**src/rtl/decoder_route_scheduler.sv**
```systemverilog
// Sequencer for the 1-to-4 routing decoder: queues (dest, bit) requests in a FIFO
// and drives each onto the decoder for HOLD cycles, followed by a one-cycle gap.
module decoder_route_scheduler #(
   parameter int unsigned DEPTH = 4,
   parameter int unsigned HOLD  = 2,
   localparam int unsigned CNT_W = $clog2(DEPTH) + 1
) (
   input  logic             clk,
   input  logic             reset,
   input  logic             wr_valid,
   output logic             wr_ready,
   input  logic [1:0]       wr_dest,
   input  logic             wr_bit,
   output logic             dec_in,
   output logic [1:0]       dec_sel,
   output logic             dec_en,
   output logic             done_pulse,
   output logic             busy,
   output logic [CNT_W-1:0] count
);

   localparam int unsigned PTR_W = $clog2(DEPTH);
   localparam int unsigned HC_W  = $clog2(HOLD + 1);

   localparam logic [1:0] ST_IDLE  = 2'd0;
   localparam logic [1:0] ST_DRIVE = 2'd1;
   localparam logic [1:0] ST_GAP   = 2'd2;

   logic [1:0]       state_q, state_d;
   logic [HC_W-1:0]  hold_cnt_q, hold_cnt_d;
   logic [PTR_W-1:0] wr_ptr_q, wr_ptr_d;
   logic [PTR_W-1:0] rd_ptr_q, rd_ptr_d;
   logic [CNT_W-1:0] count_q, count_d;
   logic             wr_ready_q, wr_ready_d;
   logic             dec_in_q, dec_in_d;
   logic [1:0]       dec_sel_q, dec_sel_d;
   logic             dec_en_q, dec_en_d;
   logic             done_q, done_d;
   logic             busy_q, busy_d;
   logic [2:0]       mem_q [DEPTH];

   logic             push;
   logic             pop;
   logic [2:0]       head;

   assign push = wr_valid & wr_ready_q;
   assign head = mem_q[rd_ptr_q];

   // Next-state and next-output logic; a pop happens only on entry into DRIVE
   always_comb begin
      state_d    = state_q;
      hold_cnt_d = hold_cnt_q;
      dec_in_d   = 1'b0;
      dec_sel_d  = dec_sel_q;
      dec_en_d   = 1'b0;
      done_d     = 1'b0;
      pop        = 1'b0;

      case (state_q)
         ST_IDLE, ST_GAP: begin
            if (count_q != '0) begin
               pop        = 1'b1;
               state_d    = ST_DRIVE;
               dec_sel_d  = head[2:1];
               dec_in_d   = head[0];
               dec_en_d   = 1'b1;
               hold_cnt_d = HC_W'(HOLD - 1);
            end else begin
               state_d = ST_IDLE;
            end
         end
         ST_DRIVE: begin
            if (hold_cnt_q != '0) begin
               hold_cnt_d = hold_cnt_q - HC_W'(1);
               dec_in_d   = dec_in_q;
               dec_en_d   = 1'b1;
            end else begin
               state_d = ST_GAP;
               done_d  = 1'b1;
            end
         end
         default: state_d = ST_IDLE;
      endcase

      wr_ptr_d = push ? wr_ptr_q + PTR_W'(1) : wr_ptr_q;
      rd_ptr_d = pop  ? rd_ptr_q + PTR_W'(1) : rd_ptr_q;

      case ({push, pop})
         2'b10:   count_d = count_q + CNT_W'(1);
         2'b01:   count_d = count_q - CNT_W'(1);
         default: count_d = count_q;
      endcase

      // Ready follows occupancy only, so a pop while full cannot bypass
      wr_ready_d = (count_d < CNT_W'(DEPTH));
      busy_d     = (state_d != ST_IDLE);
   end

   always_ff @(posedge clk) begin
      if (reset) begin
         state_q    <= ST_IDLE;
         hold_cnt_q <= '0;
         wr_ptr_q   <= '0;
         rd_ptr_q   <= '0;
         count_q    <= '0;
         wr_ready_q <= 1'b1;
         dec_in_q   <= 1'b0;
         dec_sel_q  <= 2'd0;
         dec_en_q   <= 1'b0;
         done_q     <= 1'b0;
         busy_q     <= 1'b0;
      end else begin
         state_q    <= state_d;
         hold_cnt_q <= hold_cnt_d;
         wr_ptr_q   <= wr_ptr_d;
         rd_ptr_q   <= rd_ptr_d;
         count_q    <= count_d;
         wr_ready_q <= wr_ready_d;
         dec_in_q   <= dec_in_d;
         dec_sel_q  <= dec_sel_d;
         dec_en_q   <= dec_en_d;
         done_q     <= done_d;
         busy_q     <= busy_d;
      end
   end

   // FIFO storage; stale slots are harmless because pointers reset
   always_ff @(posedge clk) begin
      if (push && !reset) begin
         mem_q[wr_ptr_q] <= {wr_dest, wr_bit};
      end
   end

   assign wr_ready   = wr_ready_q;
   assign dec_in     = dec_in_q;
   assign dec_sel    = dec_sel_q;
   assign dec_en     = dec_en_q;
   assign done_pulse = done_q;
   assign busy       = busy_q;
   assign count      = count_q;

endmodule

```
**config.mk**
```make
export PLATFORM = ihp-sg13g2
export DESIGN_NAME = decoder_route_scheduler
export DESIGN_NICKNAME = d
export VERILOG_FILES = /design/src/rtl/decoder_route_scheduler.sv
export SDC_FILE = /design/constraint.sdc
export NUM_CORES = 1
export LEC_CHECK = 0
export BUFFER_PORTS_ARGS = -buffer_cell sg13g2_buf_4
export CORE_ASPECT_RATIO = 1.25
export CORE_MARGIN = 18
export CORE_UTILIZATION = 25
export DETAILED_ROUTE_END_ITERATION = 10
export GPL_TIMING_DRIVEN = 0
export SLEW_MARGIN = 20
export SYNTH_ARGS = -nofsm -noshare
export SYNTH_HDL_FRONTEND = slang
export SYNTH_SLANG_ARGS = --single-unit
```
**constraint.sdc**
```tcl
create_clock -name clk -period 2.4 [get_ports clk]
set_input_delay 0.48 -clock clk [delete_from_list [all_inputs] [get_ports clk]]
set_output_delay 0.48 -clock clk [all_outputs]
set_load 0.05 [all_outputs]
```
Word-level counts from Yosys, hierarchy flattened
Memories as Yosys holds them, arrays and structs flattened. A register that Yosys moved wholly into a read port is not among the register bits. Cells that the tools add are included.

Register bits: 18. RAM bits: 12. Bits of input ports: 6. Memories: 1.

Add/subtract/negate cells: 5. Order comparisons: 1. Eq/ne operators: 7. Muxes and demuxes: 19. Bitwise operators: 2. Reduce and logical (&&, ||, !) cells: 11.

Memories: mem_q (words 4, bits a word 3, read ports 1, clocked after memory_dff 1, write ports 1, line 40) `logic [2:0] mem_q [DEPTH];`.

Operator list (count): $mux 2 (5); $mux 1 (9); $pmux 2 s2 (2); $ne 2x2->1 const B (3); $pmux 3 s2 (1); $reduce_bool 2->1 (3); $add 2x1->2 const B (2); $eq 2x1->1 const B (2); $eq 2x2->1 const B (2); $pmux 1 s2 (2); $reduce_or 2->1 (2); $add 3x1->3 const B (1); $lt 3x3->1 const B (1); $reduce_and 3->1 (1); $reduce_bool 3->1 (1); $sub 3x1->3 const B (1); $logic_not 2->1 (1); $reduce_and 2->1 (1); $sub 2x1->2 const B (1); $and 1x1->1 (1); $logic_and 1x1->1 (1); $logic_not 1->1 (1); $not 1->1 (1).

Depth between registers and ports, before layout
Gate-level depths: netlist of the first run.

Depth in word-level cells: 6. Depth in mapped cells: 5. Mapped depth without buffers: 4.

Least setup slack after synthesis of the first run
Ideal clock, no wire load.

Path kind: input -> register. Start: input wr_valid. End: register wr_ready_q (netlist: wr_ready). Arrival time: 964 ps. Setup slack: 1312 ps. Stages on the path: 4. Path buffers: 0. Cells stage by stage: and2_2 and3_2 nor2_2 or4_1.

Cells in the longest elaborated chain, start to end: 4. Elaborated cells on any way between the ends: 5. Classes of those cells: 1 x order compare; 2 x eq/ne; 1 x mux; 1 x bitwise.

Ends and longest elaborated chain: start: declaration (line 10) `input logic wr_valid,`; $and 1x1->1 * (line 46) `assign push = wr_valid & wr_ready_q;`; $eq 2x1->1 / $eq 2x2->1 (equally long branches) (line 88) `case ({push, pop})`; $pmux 3 s2 * (line 88); $lt 3x3->1 * (line 95) `wr_ready_d = (count_d < CNT_W'(DEPTH));`; end signal: assignment (line 118) `wr_ready_q <= wr_ready_d;`; end: declaration (line 34) `logic wr_ready_q, wr_ready_d;`.

Mark *: on every way between the ends. The rest lies on a longest branch, timed or not. A chain may end at the register's enable or synchronous reset.

Worst setup path in the final report of the first run
Start: register count_q[2] (netlist: count[2]). End: output count[2].

RTL lines: start: declaration (line 33) `logic [CNT_W-1:0] count_q, count_d;`; start signal: assignment (line 117) `count_q <= count_d;`; end: declaration (line 19) `output logic [CNT_W-1:0] count`.

No word-level cell between the ends.

==> results_dict.tcl, run 1 <==
set metrics [dict create \
    rsz0062_at_grt "false" \
    cts_buffers 9 \
    grt.total_usage 0.0301 \
    core.rowCount 29 \
    grt_pass1_wl_mm 5.82 \
    grt_overflow 0 \
    leakage_uw 0.435 \
    io_pins 16 \
    postCtsHoldBufs 0 \
    tns_ns 0 \
    worst_slack_ns 1.27 \
    avgSynthCellArea_um2 23.1 \
    synth_top_cell_area_share 0.611 \
    vias_per_cell 5.44 \
    cp_num_buf_inv 1 \
    drt-initial-drc-count 21 \
    crit_cells 1 \
    grt_use_metal4 0 \
    fin_skew_ns 0.00307 \
    synthMuxAreaShare 0.129 \
    worstPathRequired_ns 1.92 \
    first_pass_iters 3 \
    die_h_um 149 \
    gr-usage-metal3 0.0495 \
    grt-busiest-layer "Metal2" \
    period_needed_ns 1.13 \
    antenna_violating_nets_post_route 0 \
    portBuffers 15 \
    insertion_delay_ns 0.22 \
    finalPower_uw 1500 \
    status "finished clean" \
    p_sw_frac 0.221 \
    endpoint_kind "output port" \
    clockBufferDepth 2 \
    clkPwrFrac 0.171 \
    max_slew_margin 0.892 \
    cts.clk_slew.worst_paths_ns 0.04 \
    holdCritPathClass "flip-flop to flip-flop" \
    drc 0 \
    area_delta_synth_final_pct 22.9 \
    antenna_cells 0 \
    routabilityCongestion 0.451 \
    synth.ff_latch_count 32 \
    core_area_um2 9890 \
    via_count 914 \
    nets 176 \
    hold_depth 2 \
    fill_cells 647 \
    final_cell_mix "32 x dfrbpq_1, 32 x tiehi, 24 x buf_4, 12 x mux2_1" \
    taps 0 \
    crit_chain "buf_4" \
    ff2ff_path_depth 3 \
    die-width_um 127 \
    yosys.area_share.simple 0.151 \
    dp.final_hpwl_mm 2.74 \
    drv_fanout 0 \
    critical_path_class "flip-flop to output port" \
    seq_area_frac_synth 0.611 \
    syn-cell-area_um2 2570 \
    syn_inst 111 \
    power_switching_uw 331 \
    p_int_uw 1170 \
    antenna_found_initial 0 \
    cts_htree_levels 3 \
    start_kind "flip-flop" \
    synth_compound_gate_area_share 0.0587 \
    wire_per_inst_um 21.9 \
    arrival_ns 0.65 \
    pre_cts_ws_ns 1.06 \
    slew_violations 0 \
    synth_top_area_cell "dfrbpq_1" \
    grt_pass1_vias 953 \
    seqPwrFrac 0.627 \
    cts_tree "built" \
    combinationalPowerShare 0.202 \
    synth_comb_area_leader "simple AND/OR/NAND/NOR gates" \
    tightest_slew_ns 0.270 \
    synth_cell_types 29 \
    crit_family "flip-flops" \
    drive_gt1_frac 0.208 \
    fp.dieArea_um2 18900 \
    post-cts-setup-buffer-count 0 \
    hold_violations 0 \
    finalCritPeriodShare 0.472 \
    crit_path_max_fanout 6 \
    yosys-top-cells-area "dfrbpq_1 61%, mux2_1 8.5%, mux4_1 4.5%, nor4_2 3.4%, a21oi_1 2.8%" \
    ys_warn_count 1 \
    cpMaxStageDelayCell "dfrbpq_1" \
    clock_sinks 32 \
    max_freq_mhz 883 \
    cts-resized-gates 0 \
    setup_viol 0 \
    power_density_nw_per_um2 476 \
    grt_max_degree 9 \
    synthXorXnorAreaFrac 0.0283 \
    cpPeakStageDelay_ns 0.26 \
    final_util 0.319 \
    cts-root-buf "buf_4" \
    drv_cap 0 \
    start_util 0.259 \
    wl_mm 3.68 \
    grt_use_metal2 0.0739 \
    irDropWorstVdd_mv 4.06 \
]
## worst paths after layout
check,from,to,slack (ns)
setup / recovery,count[2]$_SDFF_PP0_,count[2],1.27
hold / removal,dec_sel[1]$_SDFFE_PP0P_,dec_sel[1]$_SDFFE_PP0P_,0.30
setup reg to reg,wr_ptr_q[0]$_SDFFE_PP0P_,mem_q[1][1]$_DFFE_PP_,1.44
hold reg to reg,dec_sel[1]$_SDFFE_PP0P_,dec_sel[1]$_SDFFE_PP0P_,0.30
## kinds of logic after synthesis
group,Yosys count
AO/OA/AOI/OAI,15
flip-flops,32
buffers and inverters,7
multiplexers,15
other,1
XOR/XNOR,5
AND/OR/NAND/NOR,36
## flip-flops by register name (all words and copies together) (netlist names), named ones only
signal	count
done_pulse	1
dec_en	1
busy	1
count	3
dec_sel	2
wr_ready	1
state_q	2
rd_ptr_q	2
dec_in	1
mem_q	12
wr_ptr_q	2
hold_cnt_q	2
## through the flow
stage / area (um^2) / hold slack (ns) / std cells
6_report: 3150 / 0.304 / 168
5_1_grt: 3150 / 0.330 / 168
4_1_cts: 3150 / 0.311 / 168
3_5_place_dp: 3020 / 0.300 / 159
3_3_place_gp: 3010 / 0.294 / 157
2_1_floorplan: 2790 / 0.283 / 142
## per-layer routing
layer / routed length [um] / up-vias
Metal1: - / 508
Metal2: 2060 / 400
Metal3: 1600 / 6
Metal4: 15 / 0
Metal5: 0 / -
## cell usage after synthesis
library cell  instances
and2_2                1
mux2_1               12
nand2_1               5
o21ai_1               4
nor3_2                1
nand3b_1              1
nor4_2                4
nor2_1                8
a21oi_1               8
nor2b_1               1
nand3_1               2
a21o_1                1
nor3_1                2
buf_1                 1
tiehi                 1
nor4_1                3
xnor2_1               5
mux4_1                3
nand2b_1              2
and3_2                1
or2_1                 1
nand2_2               1
dfrbpq_1             32
inv_1                 4
and3_1                1
a221oi_1              2
buf_2                 2
or4_1                 1
nor2_2                1
## power by group through the flow
stage / clock, uW / combinational, uW / sequential, uW
after global placement: 0 / 301 / 949
after detailed placement: 0 / 304 / 951
after global routing: 286 / 332 / 954
after floorplan: 0 / 174 / 989
after CTS: 265 / 306 / 943
final: 257 / 303 / 942
## area by class of cell
cell class	count	area (um^2)	area share
clock buffers	9	131	0.0414
repair buffers	17	232	0.0736
flip-flops and latches	32	1570	0.497
inverters	4	21.8	0.00690
multi-input cells	71	943	0.299
tie cells	32	232	0.0736
plain buffers	3	25.4	0.00806
No activity file was read; power rests on OpenSTA's default activity.
==> run 2, diff against run 1 <==
ABC_AREA = 1   (was unset)
clock period = 0.96 ns   (was 2.4 ns; I/O delays follow)
==> run 2 against run 1 <==
Against the previous run: power grew to 2.9 times the previous value; global-route usage increased by 0.31 points; die area increased by 1.1%; first-iteration DRC count up 140%; non-clock buffer count grew 3; synthesized cell count up 37%; synthesized area rose by 1.6%; sequential cell count is the same; combinational power rose to 3.8 times the previous value; critical path depth is 6 higher; highest routed layer unchanged.
==> results_dict.tcl, run 2 <==
set metrics [dict create \
    seq_area_frac_synth 0.602 \
    crit_path_max_fanout 8 \
    cpMaxStageDelayCell "dfrbpq_2" \
    portBuffers 15 \
    tns_ns 0 \
    final_cells 220 \
    cts_tree "built" \
    drt-initial-drc-count 50 \
    taps 0 \
    io_pins 16 \
    finalCritPeriodShare 0.911 \
    drc 0 \
    grt.total_usage 0.0333 \
    leakage_uw 0.427 \
    synth_comb_area_leader "simple AND/OR/NAND/NOR gates" \
    synthMuxAreaShare 0.0139 \
    fin_area_um2 3320 \
    insertion_delay_ns 0.22 \
    core_area_um2 9940 \
    die_h_um 150 \
    regMostFlops "mem_q" \
    crit_cells 7 \
    syn_inst 152 \
    holdCritPathClass "input port to flip-flop" \
    cpPeakStageDelay_ns 0.20 \
    nets 221 \
    die-width_um 127 \
    multi_input_area_um2 929 \
    postCtsHoldBufs 0 \
    slew_violations 0 \
    final_cell_mix "32 x tiehi, 28 x dfrbpq_1, 26 x buf_4, 24 x nand2_1, 19 x o21ai_1" \
    drv_fanout 0 \
    setup_viol 0 \
    grt_overflow 0 \
    cp_num_buf_inv 1 \
    worstPathRequired_ns 1.06 \
    fill_cells 660 \
    antenna_found_initial 0 \
    dp_cells 201 \
    fp.dieArea_um2 19100 \
    grt_max_degree 9 \
    synth_top_area_cell "dfrbpq_1" \
    dpl_cell_area_um2 3080 \
    avgSynthCellArea_um2 17.1 \
    cts.clk_slew.worst_paths_ns 0.04 \
    hold_violations 0 \
    via_count 1094 \
    synth.ff_latch_count 32 \
    rsz0062_at_grt "false" \
    clockBufferDepth 2 \
    yosys.area_share.simple 0.230 \
    wire_per_inst_um 18.7 \
    syn-cell-area_um2 2610 \
    start_kind "flip-flop" \
    final_util 0.334 \
    antenna_violating_nets_post_route 0 \
    crit_chain "nor2_2, a21oi_2, buf_8, nand2_2, nand2_2, xnor2_1, nor2_1" \
    synth_cell_types 25 \
    clock_sinks 32 \
    cts_htree_levels 3 \
    synth_top_cell_area_share 0.602 \
    synth_ff_type "dfrbpq_1" \
    max_slew_margin 0.926 \
    status "finished clean" \
    largest_reg_flops 12 \
    vias_per_cell 4.97 \
    irDropWorstVdd_mv 9.61 \
    cts-root-buf "buf_4" \
    synth.most_common_cell "dfrbpq_1" \
    grt_pass1_vias 1136 \
    synthXorXnorAreaFrac 0.00557 \
    layout_commonest_cell "tiehi" \
    ff2ff_path_depth 7 \
    wl_mm 4.11 \
    drive_gt1_frac 0.214 \
    power_density_nw_per_um2 1330 \
    cts_buffers 9 \
    synth_compound_gate_area_share 0.104 \
    fin_skew_ns 0.00350 \
    dp.final_hpwl_mm 3.02 \
    endpoint_kind "flip-flop" \
    hold_depth 3 \
    regArea_um2 1570 \
    critical_path_class "flip-flop to flip-flop" \
    max_freq_mhz 1140 \
    crit_top_cell "nand2_2" \
    grt_pass1_wl_mm 6.65 \
    routabilityCongestion 0.452 \
    ys_warn_count 1 \
    period_needed_ns 0.874 \
    start_util 0.262 \
    arrival_ns 0.98 \
    crit_family "simple AND/OR/NAND/NOR gates" \
    tightest_slew_ns 0.186 \
    first_pass_iters 4 \
    synthTopCellsByCount "32 x dfrbpq_1, 24 x nand2_1, 19 x o21ai_1" \
    core.rowCount 29 \
    area_delta_synth_final_pct 27.4 \
    yosys-top-cells-area "dfrbpq_1 60%, nand2_1 6.7%, o21ai_1 6.6%, nand3_1 2.8%, inv_1 2.7%" \
    antenna_cells 0 \
    drv_cap 0 \
]
## run 2: cell types whose count changed in the layout (fill, tap and decap cells not counted), sizes merged, moves of 3 or more
cell / change
nand2b: +5
nor4: -5
nor2: +3
nand3: +6
mux4: -3
mux2: -10
buf: +10
o21ai: +15
xnor2: -4
inv: +12
nand2: +23
## run 2: worst reg2reg max path, stage by stage (launching register included)
cell and delay [ns]:
dfrbpq_2 0.20, nor2_2 0.11, a21oi_2 0.11, buf_8 0.11
nand2_2 0.04, nand2_2 0.05, xnor2_1 0.09, nor2_1 0.05
## run 2: kinds of logic after synthesis
family	after synthesis
compound gates	29
xor+xnor	1
buf+inv	18
flops	32
mux	2
other cells	1
simple gates	69
## run 2: report_power, final
part | internal, uW | switching (uW)
Combinational | 474 | 678
Clock | 424 | 333
Sequential | 2350 | 154
Total | 3250 | 1170
## run 2: per-layer routing
layer,global-route usage,up-vias,routed length [um]
Metal5,0,-,0
Metal4,0,0,81
Metal3,0.0513,10,1760
Metal2,0.0860,459,2270
Metal1,-,625,-
## run 2: what timing repair did
item | in CTS | in global routing
setup buffers | 0 | 3
resized for setup | 1 | 4
pin swaps | 0 | 1
hold endpoints to repair | 0 | 0
endpoints found under the setup margin | 4 | 14
cloned | 0 | 0
## run 2: worst paths after layout
path,startpoint,endpoint,slack [ns]
hold reg to reg,mem_q[3][1]$_DFFE_PP_,mem_q[3][1]$_DFFE_PP_,0.29
setup / recovery,count[1]$_SDFFE_PP0P_,count[0]$_SDFFE_PP0P_,0.09
hold / removal,reset,dec_en$_SDFF_PP0_,0.19
setup reg to reg,count[1]$_SDFFE_PP0P_,count[0]$_SDFFE_PP0P_,0.09
## run 2: per-stage QoR
stage          setup slack, ns  power [uW]  hold slack (ns)
2_1_floorplan           0.0255        3270            0.265
3_3_place_gp           -0.0186        3580            0.277
3_5_place_dp           -0.0304        3620            0.282
4_1_cts                 0.0157        4400            0.190
5_1_grt                0.00115        4660            0.184
6_report                0.0856        4410            0.195
## run 2: layout make-up
class | count | share of cell area
Buffer | 2 | 0.00492
Clock buffer | 16 | 0.0547
Multi-Input combinational cell | 101 | 0.280
Sequential cell | 32 | 0.475
Inverter | 16 | 0.0279
Timing Repair Buffer | 21 | 0.0880
Tie cell | 32 | 0.0700
==> run 3, diff against run 2 <==
GPL_ROUTABILITY_DRIVEN = 0   (was unset)
SETUP_SLACK_MARGIN = 0.4   (was unset)
==> run 3 against run 2 <==
Against the previous run: register-to-register slack got worse by 0.03 ns; cell area increased by 11%; power increased by 9.9%; sequential cell count unchanged; first-iteration DRC count increased by 48%; clock skew increased by 0.0037 ns; worst hold slack got worse by 0.0039 ns.
==> results_dict.tcl, run 3 (synthesized netlist as in run 2, its figures left out) <==
set metrics [dict create \
    status "finished clean" \
    cpMaxStageDelayCell "dfrbpq_2" \
    setup_viol 0 \
    grt_max_degree 9 \
    max_freq_mhz 1100 \
    drv_cap 0 \
    crit_family "simple AND/OR/NAND/NOR gates" \
    cts.clk_slew.worst_paths_ns 0.04 \
    via_count 1229 \
    regMostFlops "mem_q" \
    crit_top_cell "nand2_2" \
    drv_fanout 0 \
    antenna_violating_nets_post_route 0 \
    fin_area_um2 3680 \
    insertion_delay_ns 0.23 \
    cp_num_buf_inv 2 \
    critical_path_class "flip-flop to flip-flop" \
    cts_tree "built" \
    first_pass_iters 4 \
    dp_cells 201 \
    layout_commonest_cell "tiehi" \
    rsz0062_at_grt "true" \
    arrival_ns 1.01 \
    fill_cells 645 \
    portBuffers 15 \
    irDropWorstVdd_mv 7.39 \
    worst_slack_ns 0.0516 \
    clock_sinks 32 \
    drive_gt1_frac 0.290 \
    die_h_um 150 \
    period_needed_ns 0.908 \
    start_kind "flip-flop" \
    slew_violations 0 \
    finalCritPeriodShare 0.946 \
    grt_pass1_wl_mm 7.03 \
    largest_reg_flops 12 \
    holdCritPathClass "input port to flip-flop" \
    regArea_um2 1580 \
    wl_mm 4.51 \
    endpoint_kind "flip-flop" \
    cpPeakStageDelay_ns 0.19 \
    antenna_found_initial 0 \
    start_util 0.262 \
    wire_per_inst_um 18.2 \
    hold_ws_ns 0.191 \
    final_cells 248 \
    power_density_nw_per_um2 1320 \
    grt_pass1_vias 1223 \
    worstPathRequired_ns 1.06 \
    hold_violations 0 \
    clockBufferDepth 2 \
    multi_input_area_um2 953 \
    max_slew_margin 0.930 \
    crit_chain "nor2_2, buf_2, a21oi_2, buf_8, nand2_2, nand2_2, xnor2_1, nor2_1" \
    fp.dieArea_um2 19100 \
    area_delta_synth_final_pct 41.4 \
    core_area_um2 9940 \
    crit_path_max_fanout 5 \
    core.rowCount 29 \
    drc 0 \
    antenna_cells 0 \
    io_pins 16 \
    grt.total_usage 0.0357 \
    tightest_slew_ns 0.174 \
    fin_skew_ns 0.00722 \
    postCtsHoldBufs 0 \
    finalPower_uw 4850 \
    cts_htree_levels 3 \
    pre_cts_ws_ns -0.0584 \
    taps 0 \
    drt-initial-drc-count 74 \
    cts_buffers 9 \
    dpl_cell_area_um2 3080 \
    grt_overflow 0 \
    dp.final_hpwl_mm 3.06 \
    vias_per_cell 4.96 \
    nets 249 \
    die-width_um 127 \
    final_cell_mix "32 x tiehi, 30 x buf_1, 23 x dfrbpq_1, 22 x nand2_1, 19 x o21ai_1" \
    leakage_uw 0.412 \
    cts-root-buf "buf_4" \
]
## run 3: cell types whose count changed in the layout (fill, tap and decap cells not counted), sizes merged
cell / before / now
buf: 39 / 67
## run 3: area by class of cell
type                            instances  area share
Sequential cell                        32       0.430
Multi-Input combinational cell        101       0.259
Timing Repair Buffer                   49       0.163
Tie cell                               32      0.0631
Clock buffer                           16      0.0493
Inverter                               16      0.0296
Buffer                                  2     0.00640
## run 3: report_power, final
part           switching (uW)  total [uW]  internal [uW]
logic                     798        1580            778
clock network             328         752            424
registers                 164        2530           2360
## run 3: final timing paths
kind	from	depth (start not counted)	slack, ns	end
max reg2reg	count[1]$_SDFFE_PP0P_	8	0.05	count[0]$_SDFFE_PP0P_
min	reset	4	0.19	dec_sel[1]$_SDFFE_PP0P_
max	count[1]$_SDFFE_PP0P_	8	0.05	count[0]$_SDFFE_PP0P_
min reg2reg	mem_q[2][2]$_DFFE_PP_	2	0.29	mem_q[2][2]$_DFFE_PP_
## run 3: stage by stage
stage	TNS, ns	util
floorplan	0	-
global placement	-0.0944	0.308
detailed placement	-0.279	0.310
CTS	0	0.362
global route	-0.0181	0.370
finish	0	0.370
## run 3: worst reg2reg max path, stage by stage, from the launching register on
cell	delay, ns
dfrbpq_2	0.19
nor2_2	0.10
buf_2	0.10
a21oi_2	0.07
buf_8	0.09
nand2_2	0.04
nand2_2	0.05
xnor2_1	0.09
nor2_1	0.05
## run 3: repair_timing
| action | CTS | global route |
|---|---|---|
| endpoints found under the setup margin | 42 | 42 |
| setup buffers | 23 | 8 |
| gates resized for setup | 25 | 9 |
| cloned | 0 | 0 |
| hold endpoints to repair | 0 | 0 |
| pin swaps | 9 | 8 |
## run 3: per-layer routing
layer / wire [um] / GRT usage
Metal5: 0 / 0
Metal3: 1780 / 0.0513
Metal2: 2560 / 0.0973
Metal4: 168 / 0
